`src/rtl/logs_pkg.sv`:
```
// Shared definitions for the logistic-map sonifier output path.
package logs_pkg;

  localparam int LEVEL_BITS_DEF = 8;
  localparam int STEP_CLKS_DEF  = 25_200;

  typedef enum logic [1:0] {
    MUTED    = 2'd0,
    FADE_IN  = 2'd1,
    PLAYING  = 2'd2,
    FADE_OUT = 2'd3
  } fade_state_t;

endpackage

```
`src/rtl/logs_divider.sv`:
```
// Free-running 0..N-1 counter; tick is high during the terminal count cycle.
module logs_divider #(
  parameter int N = logs_pkg::STEP_CLKS_DEF
) (
  input  logic clk,
  input  logic reset,
  output logic tick
);

  localparam int CW = (N > 1) ? $clog2(N) : 1;
  localparam logic [CW-1:0] TC = CW'(N - 1);

  logic [CW-1:0] count;

  always_ff @(posedge clk) begin
    if (reset)
      count <= '0;
    else if (count == TC)
      count <= '0;
    else
      count <= count + 1'b1;
  end

  assign tick = (count == TC);

endmodule

```
`src/rtl/logs_fader.sv`:
```
// Click-free mute/fade stage: ramps a gain level and gates the PWM stream
// with a first-order delta-sigma density derived from that level.
//
// state    | meaning
// MUTED    | level 0, output silent
// FADE_IN  | level rises one LSB per tick
// PLAYING  | level at full scale, exact pass-through
// FADE_OUT | level falls one LSB per tick
module logs_fader #(
  parameter int LEVEL_BITS = logs_pkg::LEVEL_BITS_DEF,
  parameter int STEP_CLKS  = logs_pkg::STEP_CLKS_DEF
) (
  input  logic                  clk,
  input  logic                  reset,
  input  logic                  enable,
  input  logic                  snd_in,
  output logic                  snd,
  output logic [LEVEL_BITS-1:0] level,
  output logic                  busy,
  output logic                  muted
);

  import logs_pkg::*;

  localparam logic [LEVEL_BITS-1:0] LMAX = '1;

  fade_state_t           state, state_nxt;
  logic [LEVEL_BITS-1:0] level_nxt;
  logic [LEVEL_BITS-1:0] acc;
  logic [LEVEL_BITS:0]   acc_sum;
  logic                  gate;
  logic                  tick;

  logs_divider #(.N(STEP_CLKS)) u_divider (
    .clk   (clk),
    .reset (reset),
    .tick  (tick)
  );

  // A direction change always takes priority over a pending level step.
  always_comb begin
    state_nxt = state;
    level_nxt = level;
    unique case (state)
      MUTED: begin
        level_nxt = '0;
        if (enable) state_nxt = FADE_IN;
      end
      FADE_IN: begin
        if (!enable) begin
          state_nxt = FADE_OUT;
        end else if (tick) begin
          if (level >= LMAX - 1'b1) begin
            level_nxt = LMAX;
            state_nxt = PLAYING;
          end else begin
            level_nxt = level + 1'b1;
          end
        end
      end
      PLAYING: begin
        level_nxt = LMAX;
        if (!enable) state_nxt = FADE_OUT;
      end
      FADE_OUT: begin
        if (enable) begin
          state_nxt = FADE_IN;
        end else if (tick) begin
          if (level <= 1) begin
            level_nxt = '0;
            state_nxt = MUTED;
          end else begin
            level_nxt = level - 1'b1;
          end
        end
      end
      default: begin
        state_nxt = MUTED;
        level_nxt = '0;
      end
    endcase
  end

  // Carry out of acc + level fires exactly level times per 2^LEVEL_BITS clocks.
  assign acc_sum = {1'b0, acc} + {1'b0, level};
  assign gate    = acc_sum[LEVEL_BITS];

  always_ff @(posedge clk) begin
    if (reset) begin
      state <= MUTED;
      level <= '0;
      busy  <= 1'b0;
      muted <= 1'b1;
      acc   <= '0;
      snd   <= 1'b0;
    end else begin
      state <= state_nxt;
      level <= level_nxt;
      busy  <= (state_nxt == FADE_IN) || (state_nxt == FADE_OUT);
      muted <= (state_nxt == MUTED);
      acc   <= acc_sum[LEVEL_BITS-1:0];
      snd   <= (level == LMAX) ? snd_in : (snd_in & gate);
    end
  end

endmodule

```
`config.mk`:
```
export PLATFORM = asap7
export DESIGN_NAME = logs_fader
export DESIGN_NICKNAME = d
export VERILOG_FILES = /design/src/rtl/logs_pkg.sv /design/src/rtl/logs_divider.sv /design/src/rtl/logs_fader.sv
export SDC_FILE = /design/constraint.sdc
export NUM_CORES = 1
export LEC_CHECK = 0
export ABC_AREA = 1
export BUFFER_PORTS_ARGS = -buffer_cell BUFx2_ASAP7_75t_R
export CAP_MARGIN = 20
export CORE_ASPECT_RATIO = 1.5
export CORE_MARGIN = 1
export CORE_UTILIZATION = 43
export CORNER = TC
export CTS_CLUSTER_DIAMETER = 8
export DETAILED_ROUTE_END_ITERATION = 10
export SYNTH_ARGS = -nofsm -noshare
export SYNTH_HDL_FRONTEND = slang
export SYNTH_HIERARCHICAL = 1
export SYNTH_MINIMUM_KEEP_SIZE = 0
export SYNTH_SLANG_ARGS = --single-unit
```
`constraint.sdc`:
```
# times in ps, capacitances in fF
create_clock -name clk -period 315 [get_ports clk]
set_input_delay 15.75 -clock clk [delete_from_list [all_inputs] [get_ports clk]]
set_output_delay 15.75 -clock clk [all_outputs]
set_load 5 [all_outputs]
```
==> results of run 1 <==
## registers in the layout, indices dropped and copies added (netlist names)
signal,cells
level,8
u_divider/count,15
acc,8
state,1
muted,1
snd,1
busy,1
## metal layers
metal	up-vias	track usage (%)
M5	0	2.14
M7	-	0
M6	0	0
M4	15	1.40
M3	57	16.0
M1	1078	-
M2	1390	11.3
## worst min-delay path by stage
stage                       from                     to  slack [ps]  cells past startpoint
after floorplan           snd_in         snd$_SDFF_PP0_          23                      2
after global placement    snd_in         snd$_SDFF_PP0_          43                      3
after detailed placement  snd_in         snd$_SDFF_PP0_          43                      3
after CTS                  reset  level[5]$_SDFFE_PP0P_           5                      2
after global routing       reset  level[5]$_SDFFE_PP0P_           5                      2
final                      reset  level[5]$_SDFFE_PP0P_           7                      2
## power groups by stage
stage / logic, mW / clock network (mW) / registers (mW)
global route: 0.0787 / 0.104 / 0.151
global placement: 0.0746 / 0 / 0.157
detailed placement: 0.0747 / 0 / 0.157
finish: 0.0746 / 0.0967 / 0.151
floorplan: 0.0751 / 0 / 0.151
CTS: 0.0755 / 0.0992 / 0.151
## worst max-delay path, cell delays in order, from the launching register on
cell	delay, ps
DFFHQNx1	69
NOR2x1	30
AND3x1	30
AND4x1	38
AOI21x1	25
NOR2x1	37
INVx1	18
AOI21x1	16
AOI21x1	10
## cells in the mapped netlist
master and count:
NOR2x1 47, INVx1 42, DFFHQNx1 35, AOI21x1 34
NAND2x1 31, OAI21x1 22, NOR2x2 14, XOR2x2 14
AO21x1 13, AND2x2 12, NAND3x1 11, OA21x2 9
NAND2x2 8, BUFx6f 6, AND3x1 5, XNOR2x2 5
BUFx2 4, INVx2 4, BUFx12f 3, AND2x4 2
BUFx3 2, MAJx2 2, NOR3x1 2, AND4x1 1
BUFx4f 1, FAx1 1, INVx5 1, INVx6 1
OR2x2 1, OR4x1 1, XNOR2x1 1, XOR2x1 1
## logic make-up (layout without fill, tap and decap cells)
kind of cell / after synthesis / in the layout / share of synthesized area [%]
simple gates: 135 / 135 / 34.3
compound gates: 78 / 78 / 20.8
buf+inv: 64 / 84 / 11.0
flops: 35 / 35 / 24.7
xor+xnor: 21 / 21 / 8.21
fa+ha+maj: 3 / 3 / 1.13
## stage by stage
stage | hold WS [ps] | setup WS [ps]
final | 7.07 | 33.5
after global routing | 5.18 | 19.2
after CTS | 5.31 | 32.9
after detailed placement | 43.0 | 32.9
after global placement | 42.8 | 32.0
after floorplan | 23.1 | 35.1
## what timing repair did
| item | 4_1_cts | 5_1_grt |
|---|---|---|
| resized for setup | 0 | 0 |
| hold endpoints to repair | 3 | 0 |
| hold buffers | 3 | 0 |
## area by class of cell
| type | count | area, um^2 |
|---|---|---|
| tap | 88 | 2.57 |
| inverter | 48 | 2.29 |
| multi-input combinational | 237 | 26.6 |
| fill | 540 | 49.4 |
| timing repair buffer | 28 | 2.26 |
| clock inverter | 1 | 0.0729 |
| clock buffer | 7 | 0.831 |
| sequential | 35 | 10.2 |
==> out/results.ini, run 1 <==
[sta]
fmax_mhz=3550
tightest_slew_ps=110
setup-violations-final=0
tns_ps=0
slew_violations=0
period_share_pct=89.4
hold_viol=0
slew_headroom_pct=65.6
min_period_ps=281
rsz0062_at_grt=no
fin_skew_ps=4.01

[layout]
final_common_cell=NOR2x1
final_cells=444
final_layout_size_suffix_gt1_share_pct=30.6
diodes=0
syn2layout_area_growth_pct=8.42
fin_nets=360
final_area_um2=44.9
utilization_pct=47.6
final_cell_mix=NOR2x1 (47), INVx1 (42), DFFHQNx1 (35)

[clocking]
htree_levels=2
cts_setup_buffers=0
cts_buffers=5
tritoncts=done
clockBufferDepth=2
cts_sinks=35
root_buffer=BUFx4
path_clk_slew_ps=23
clk_latency_ps=57

[detailed_routing]
wl_m3_um=404
vias=2540
drt_iter0_drc=28
firstDrtPassIters=2
totalWireLength_um=682
routedWlPerCell_um=1.54
via_per_inst=5.72
drt-m2-wl_um=235
top_layer=M5
route.detailed.drc=0
wl_m4_um=24
final_antenna_net_count=0

[setup_path]
reg2reg_from=u_divider/count[5]$_SDFF_PP0_
startpoint_type=register
crit_arrival_ps=332
worstPathMaxFanout=7
worstSetupEndpoint=level[6]$_SDFFE_PP0P_
cp_data_required_time_ps=366
worstSetupPathType=register to register
reg2reg_slack_ps=34
rr_endpoint=level[6]$_SDFFE_PP0P_
endpoint_kind=register
reg2reg_depth=8
crit_start=u_divider/count[5]$_SDFF_PP0_

[worst_hold_path]
hp-class=primary input to register

[pwr]
pwr-share-seq_pct=46.8
clkPwrFrac_pct=30.0
p_sw_uw=103
p_int_uw=219
powerDensity_mw_per_mm2=7180
power.leakage_nw=39.8
total_power_uw=322
combPwrFrac_pct=23.2
vdd_ir_drop_max_uv=1670
p_sw_share_pct=31.9

[placement]
io_buffers=14
dp_hpwl_um=556
dpl_cell_area_um2=43.7
dp.cells=433
place.gp.congestion=0.539

[status]
status=finished clean

[job]
maxCapViolations=0

[logic_synthesis]
synthesis.nets=341
synth_top_cell_area_share_pct=24.7
syn_inst=336
post-synth-top-area-cell=DFFHQNx1
synthesis.area_um2=41.4
yosys_warnings=33
synth_cell_types=32
synth.area.top_cells=DFFHQNx1 (25%), NOR2x1 (9.9%), AOI21x1 (9.6%)
ys_seq_elements=35
ys_seq_area_share_pct=24.7
synth_area_per_cell_um2=0.123

[die]
dieArea_um2=140
die_h_um=14.0
core_um2=94.3
initial_core_util_pct=43.9
die_w_um=10.0
io_pins=15
rows=44

[grt]
grt_usage_pct=6.51
grt_pass1_vias=2574
overflow=0
grt_pass1_wl_um=1150
grt_max_degree=18

(Power assumes the default switching activity.)
==> run 2, diff against run 1 <==
--- a/config.mk
+++ b/config.mk
@@ -14,6 +14,7 @@
 export CORNER = TC
 export CTS_CLUSTER_DIAMETER = 8
 export DETAILED_ROUTE_END_ITERATION = 10
+export REMOVE_ABC_BUFFERS = 1
 export SYNTH_ARGS = -nofsm -noshare
 export SYNTH_HDL_FRONTEND = slang
 export SYNTH_HIERARCHICAL = 1
==> out/results.ini, run 2 (same netlist as run 1, synthesis figures left out) <==
[job]
maxCapViolations=0

[sta]
hold_viol=0
fmax_mhz=3560
slew_headroom_pct=65.1
slew_violations=0
rsz0062_at_grt=no
tightest_slew_ps=112
setup-violations-final=0
fin_skew_ps=3.74
min_period_ps=281
tns_ps=0
period_share_pct=89.2

[setup_path]
endpoint_kind=register
worstSetupPathType=register to register
crit_arrival_ps=334
startpoint_type=register
crit_top_cell=AOI21x1
worstPathMaxFanout=7
crit_family=simple AND/OR/NAND/NOR gates
critical_path_buf_inv_count=1
cp_data_required_time_ps=368
max_stage_delay_ps=68
cp_cell_sequence=NOR2x1 -> AND3x1 -> AND4x1 -> AOI21x1 -> NOR2x1 -> INVx1 -> AOI21x1 -> AOI21x1
crit_path_top_delay_cell=DFFHQNx1
reg2reg_slack_ps=34

[layout]
final_cell_mix=NOR2x1 (47), INVx1 (42), DFFHQNx1 (35)
largest_reg_flops=15
utilization_pct=47.7
final_cells=446
diodes=0
syn2layout_area_growth_pct=8.63
fillCellCount=522
final_area_um2=45.0
fin_nets=362
final_layout_size_suffix_gt1_share_pct=31.0
final_common_cell=NOR2x1
regMostFlops=u_divider/count
largestRegisters=u_divider/count (15), acc (8), level (8)

[clocking]
cts_sinks=35
cts_setup_buffers=0
clk_latency_ps=56
path_clk_slew_ps=21
root_buffer=BUFx4
tritoncts=done
htree_levels=2
clockBufferDepth=2
cts_buffers=5

[placement]
dp.cells=435
dp_hpwl_um=560
io_buffers=14
dpl_cell_area_um2=43.9
place.gp.congestion=0.535

[die]
dieArea_um2=140
initial_core_util_pct=43.9
io_pins=15
rows=44
die_w_um=10.0
core_um2=94.3
die_h_um=14.0

[detailed_routing]
final_antenna_net_count=0
via_per_inst=5.66
totalWireLength_um=691
firstDrtPassIters=2
routedWlPerCell_um=1.55
vias=2523
route.detailed.drc=0
drt_iter0_drc=19

[grt]
overflow=0
grt_pass1_wl_um=1140
grt_usage_pct=6.50
grt_pass1_vias=2486
grt_max_degree=17

[pwr]
total_power_uw=317
power.leakage_nw=39.7
powerDensity_mw_per_mm2=7050
vdd_ir_drop_max_uv=1770

[status]
status=finished clean

[worst_hold_path]
hp-class=primary input to register

## run 2: final timing paths
kind / startpoint / to / cells past startpoint
worst max-delay path: u_divider/count[6]$_SDFF_PP0_ / level[6]$_SDFFE_PP0P_ / 8
worst min-delay path: reset / u_divider/count[13]$_SDFF_PP0_ / 4
worst max register to register: u_divider/count[6]$_SDFF_PP0_ / level[6]$_SDFFE_PP0P_ / 8
worst min register to register: u_divider/count[13]$_SDFF_PP0_ / u_divider/count[13]$_SDFF_PP0_ / 3
## run 2: per-stage QoR
stage | hold slack (ps) | worst slack, ps
4_1_cts | 7.74 | 34.1
6_report | 9.09 | 33.9
2_1_floorplan | 10.5 | 32.4
3_3_place_gp | 41.9 | 36.0
5_1_grt | 8.45 | 17.9
3_5_place_dp | 42.0 | 33.5
## run 2: final cells by class
type                            instances  area (um^2)  area share, %
Sequential cell                        35         10.2           22.7
Multi-Input combinational cell        237         26.6           59.3
Timing Repair Buffer                   30         2.43           5.42
Clock buffer                            8        0.816           1.82
Tap cell                               88         2.57           5.71
Inverter                               48         2.29           5.09
## run 2: report_power, final
group / internal [mW] / switching [mW] / leakage [nW]
logic: 0.0301 / 0.0467 / 31.1
registers: 0.141 / 0.00926 / 7.73
clock network: 0.0434 / 0.0465 / 0.938
total: 0.214 / 0.102 / 39.7
## run 2: timing repair
item / in CTS / in global routing
gates resized for setup: 0 / 0
hold endpoints to repair: 3 / 0
hold buffers: 3 / 0
## run 2: routing by layer
layer	vias to the layer above	wire [um]	track usage (%)
M7	-	0	0
M6	0	0	0
M5	0	12	1.75
M4	13	33	1.70
M3	69	407	15.7
M2	1360	238	11.7
M1	1081	-	-
## run 2: worst min-delay path: cells and delay by family
kind | cells | cell delay, ps
compound gates | 2 | 35
buf+inv | 2 | 26
==> run 3, diff against run 2 <==
--- a/config.mk
+++ b/config.mk
@@ -10,7 +10,7 @@
 export CAP_MARGIN = 20
 export CORE_ASPECT_RATIO = 1.5
 export CORE_MARGIN = 1
-export CORE_UTILIZATION = 43
+export CORE_UTILIZATION = 30
 export CORNER = TC
 export CTS_CLUSTER_DIAMETER = 8
 export DETAILED_ROUTE_END_ITERATION = 10
==> out/results.ini, run 3 (same netlist as run 1, synthesis figures left out) <==
[worst_hold_path]
worstHoldStart=reset
hp-class=primary input to register

[setup_path]
cp_cell_sequence=NOR2x2 -> AND2x4 -> AND4x1 -> AND3x1 -> OAI21x1 -> AOI21x1
crit_start=u_divider/count[3]$_SDFF_PP0_
crit_arrival_ps=337
endpoint_kind=register
worstSetupPathType=register to register
critical_path_buf_inv_count=0
reg2reg_from=u_divider/count[3]$_SDFF_PP0_
worstPathMaxFanout=6
max_stage_delay_ps=70
crit_path_top_delay_cell=DFFHQNx1
crit_family=simple AND/OR/NAND/NOR gates
startpoint_type=register
cp_data_required_time_ps=359

[grt]
grt_pass1_wl_um=1200
overflow=0
grt_usage_pct=4.98
grt_pass1_vias=2597
grt_max_degree=17

[clocking]
clockBufferDepth=2
cts_buffers=5
cts_setup_buffers=0
tritoncts=done
path_clk_slew_ps=21
root_buffer=BUFx4
clk_latency_ps=57
cts_sinks=35
htree_levels=2

[pwr]
vdd_ir_drop_max_uv=1890
total_power_uw=318
power.leakage_nw=40.8
powerDensity_mw_per_mm2=6930

[sta]
rsz0062_at_grt=no
slew_violations=0
tns_ps=0
tightest_slew_ps=110
period_share_pct=92.8
fmax_mhz=3420
slew_headroom_pct=65.6
fin_skew_ps=3.05
min_period_ps=292
setup-violations-final=0
hold_viol=0

[detailed_routing]
vias=2536
via_per_inst=5.43
wl_m4_um=40
routedWlPerCell_um=1.54
firstDrtPassIters=4
drt_iter0_drc=24
route.detailed.drc=0
wl_m3_um=422
final_antenna_net_count=0
drt-m2-wl_um=241
totalWireLength_um=720

[die]
core_um2=134
dieArea_um2=190
initial_core_util_pct=30.8
die_h_um=16.4
rows=52
die_w_um=11.6
io_pins=15

[status]
status=finished clean

[layout]
syn2layout_area_growth_pct=10.8
final_cell_mix=NOR2x1 (47), INVx1 (42), DFFHQNx1 (35)
final_common_cell=NOR2x1
fin_nets=367
final_layout_size_suffix_gt1_share_pct=32.0
largest_reg_flops=15
diodes=0
largestRegisters=u_divider/count (15), acc (8), level (8)
regMostFlops=u_divider/count

[job]
maxCapViolations=0

[placement]
dp_hpwl_um=586
place.gp.congestion=0.553
io_buffers=14

-- run 3: cell types whose count changed in the layout (fill, tap and decap cells not counted) --
cell,previous run,this run
BUFx3,12,17
-- run 3: metal layers --
| layer | share of wire [%] | GRT usage (%) | vias up |
|---|---|---|---|
| M3 | 59 | 11.9 | 73 |
| M5 | 2.1 | 1.41 | 0 |
| M7 | 0 | 0 | - |
| M2 | 33 | 9.24 | 1350 |
| M6 | 0 | 0 | 0 |
| M4 | 5.6 | 1.26 | 22 |
| M1 | - | - | 1091 |
-- run 3: metrics by stage --
stage / area (um^2) / setup WS, ps / instances / hold WS [ps] / utilization [%]
6_report: 45.9 / 22.6 / 467 / 3.25 / 34.2
3_5_place_dp: 44.8 / 19.8 / 456 / 43.0 / 33.4
5_1_grt: 45.9 / 9.57 / 467 / 3.78 / 34.2
3_3_place_gp: 44.8 / 25.5 / 456 / 43.4 / 33.4
2_1_floorplan: 39.1 / 32.4 / 320 / 10.5 / -
4_1_cts: 45.9 / 20.8 / 467 / 3.67 / 34.2
-- run 3: area by class of cell --
| cell class | count | area [um^2] |
|---|---|---|
| repair buffers | 35 | 2.87 |
| inverters | 48 | 2.29 |
| multi-input cells | 237 | 26.6 |
| well taps | 104 | 3.03 |
| flip-flops and latches | 35 | 10.2 |
| clock buffers | 8 | 0.816 |
| fillers | 688 | 88.3 |
-- run 3: final timing paths --
kind                                     to  slack (ps)  depth (start not counted)
min           u_divider/count[3]$_SDFF_PP0_           3                          4
max                   level[3]$_SDFFE_PP0P_          23                          6
max reg2reg           level[3]$_SDFFE_PP0P_          23                          6
min reg2reg  u_divider/count[13]$_SDFF_PP0_          70                          3
-- run 3: repair_timing --
item / in CTS / in global routing
hold endpoints to repair: 3 / 0
hold buffers: 3 / 0
resized for setup: 0 / 0
-- run 3: worst register-to-register path: stages (launching register included) --
cell      delay [ps]
DFFHQNx1          70
NOR2x2            23
AND2x4            28
AND4x1            54
AND3x1            65
OAI21x1           25
AOI21x1           15
-- run 3: power breakdown --
group / switching [mW] / internal, mW / total (mW)
registers: 0.0100 / 0.141 / 0.151
logic: 0.0460 / 0.0304 / 0.0764
clock network: 0.0470 / 0.0434 / 0.0904
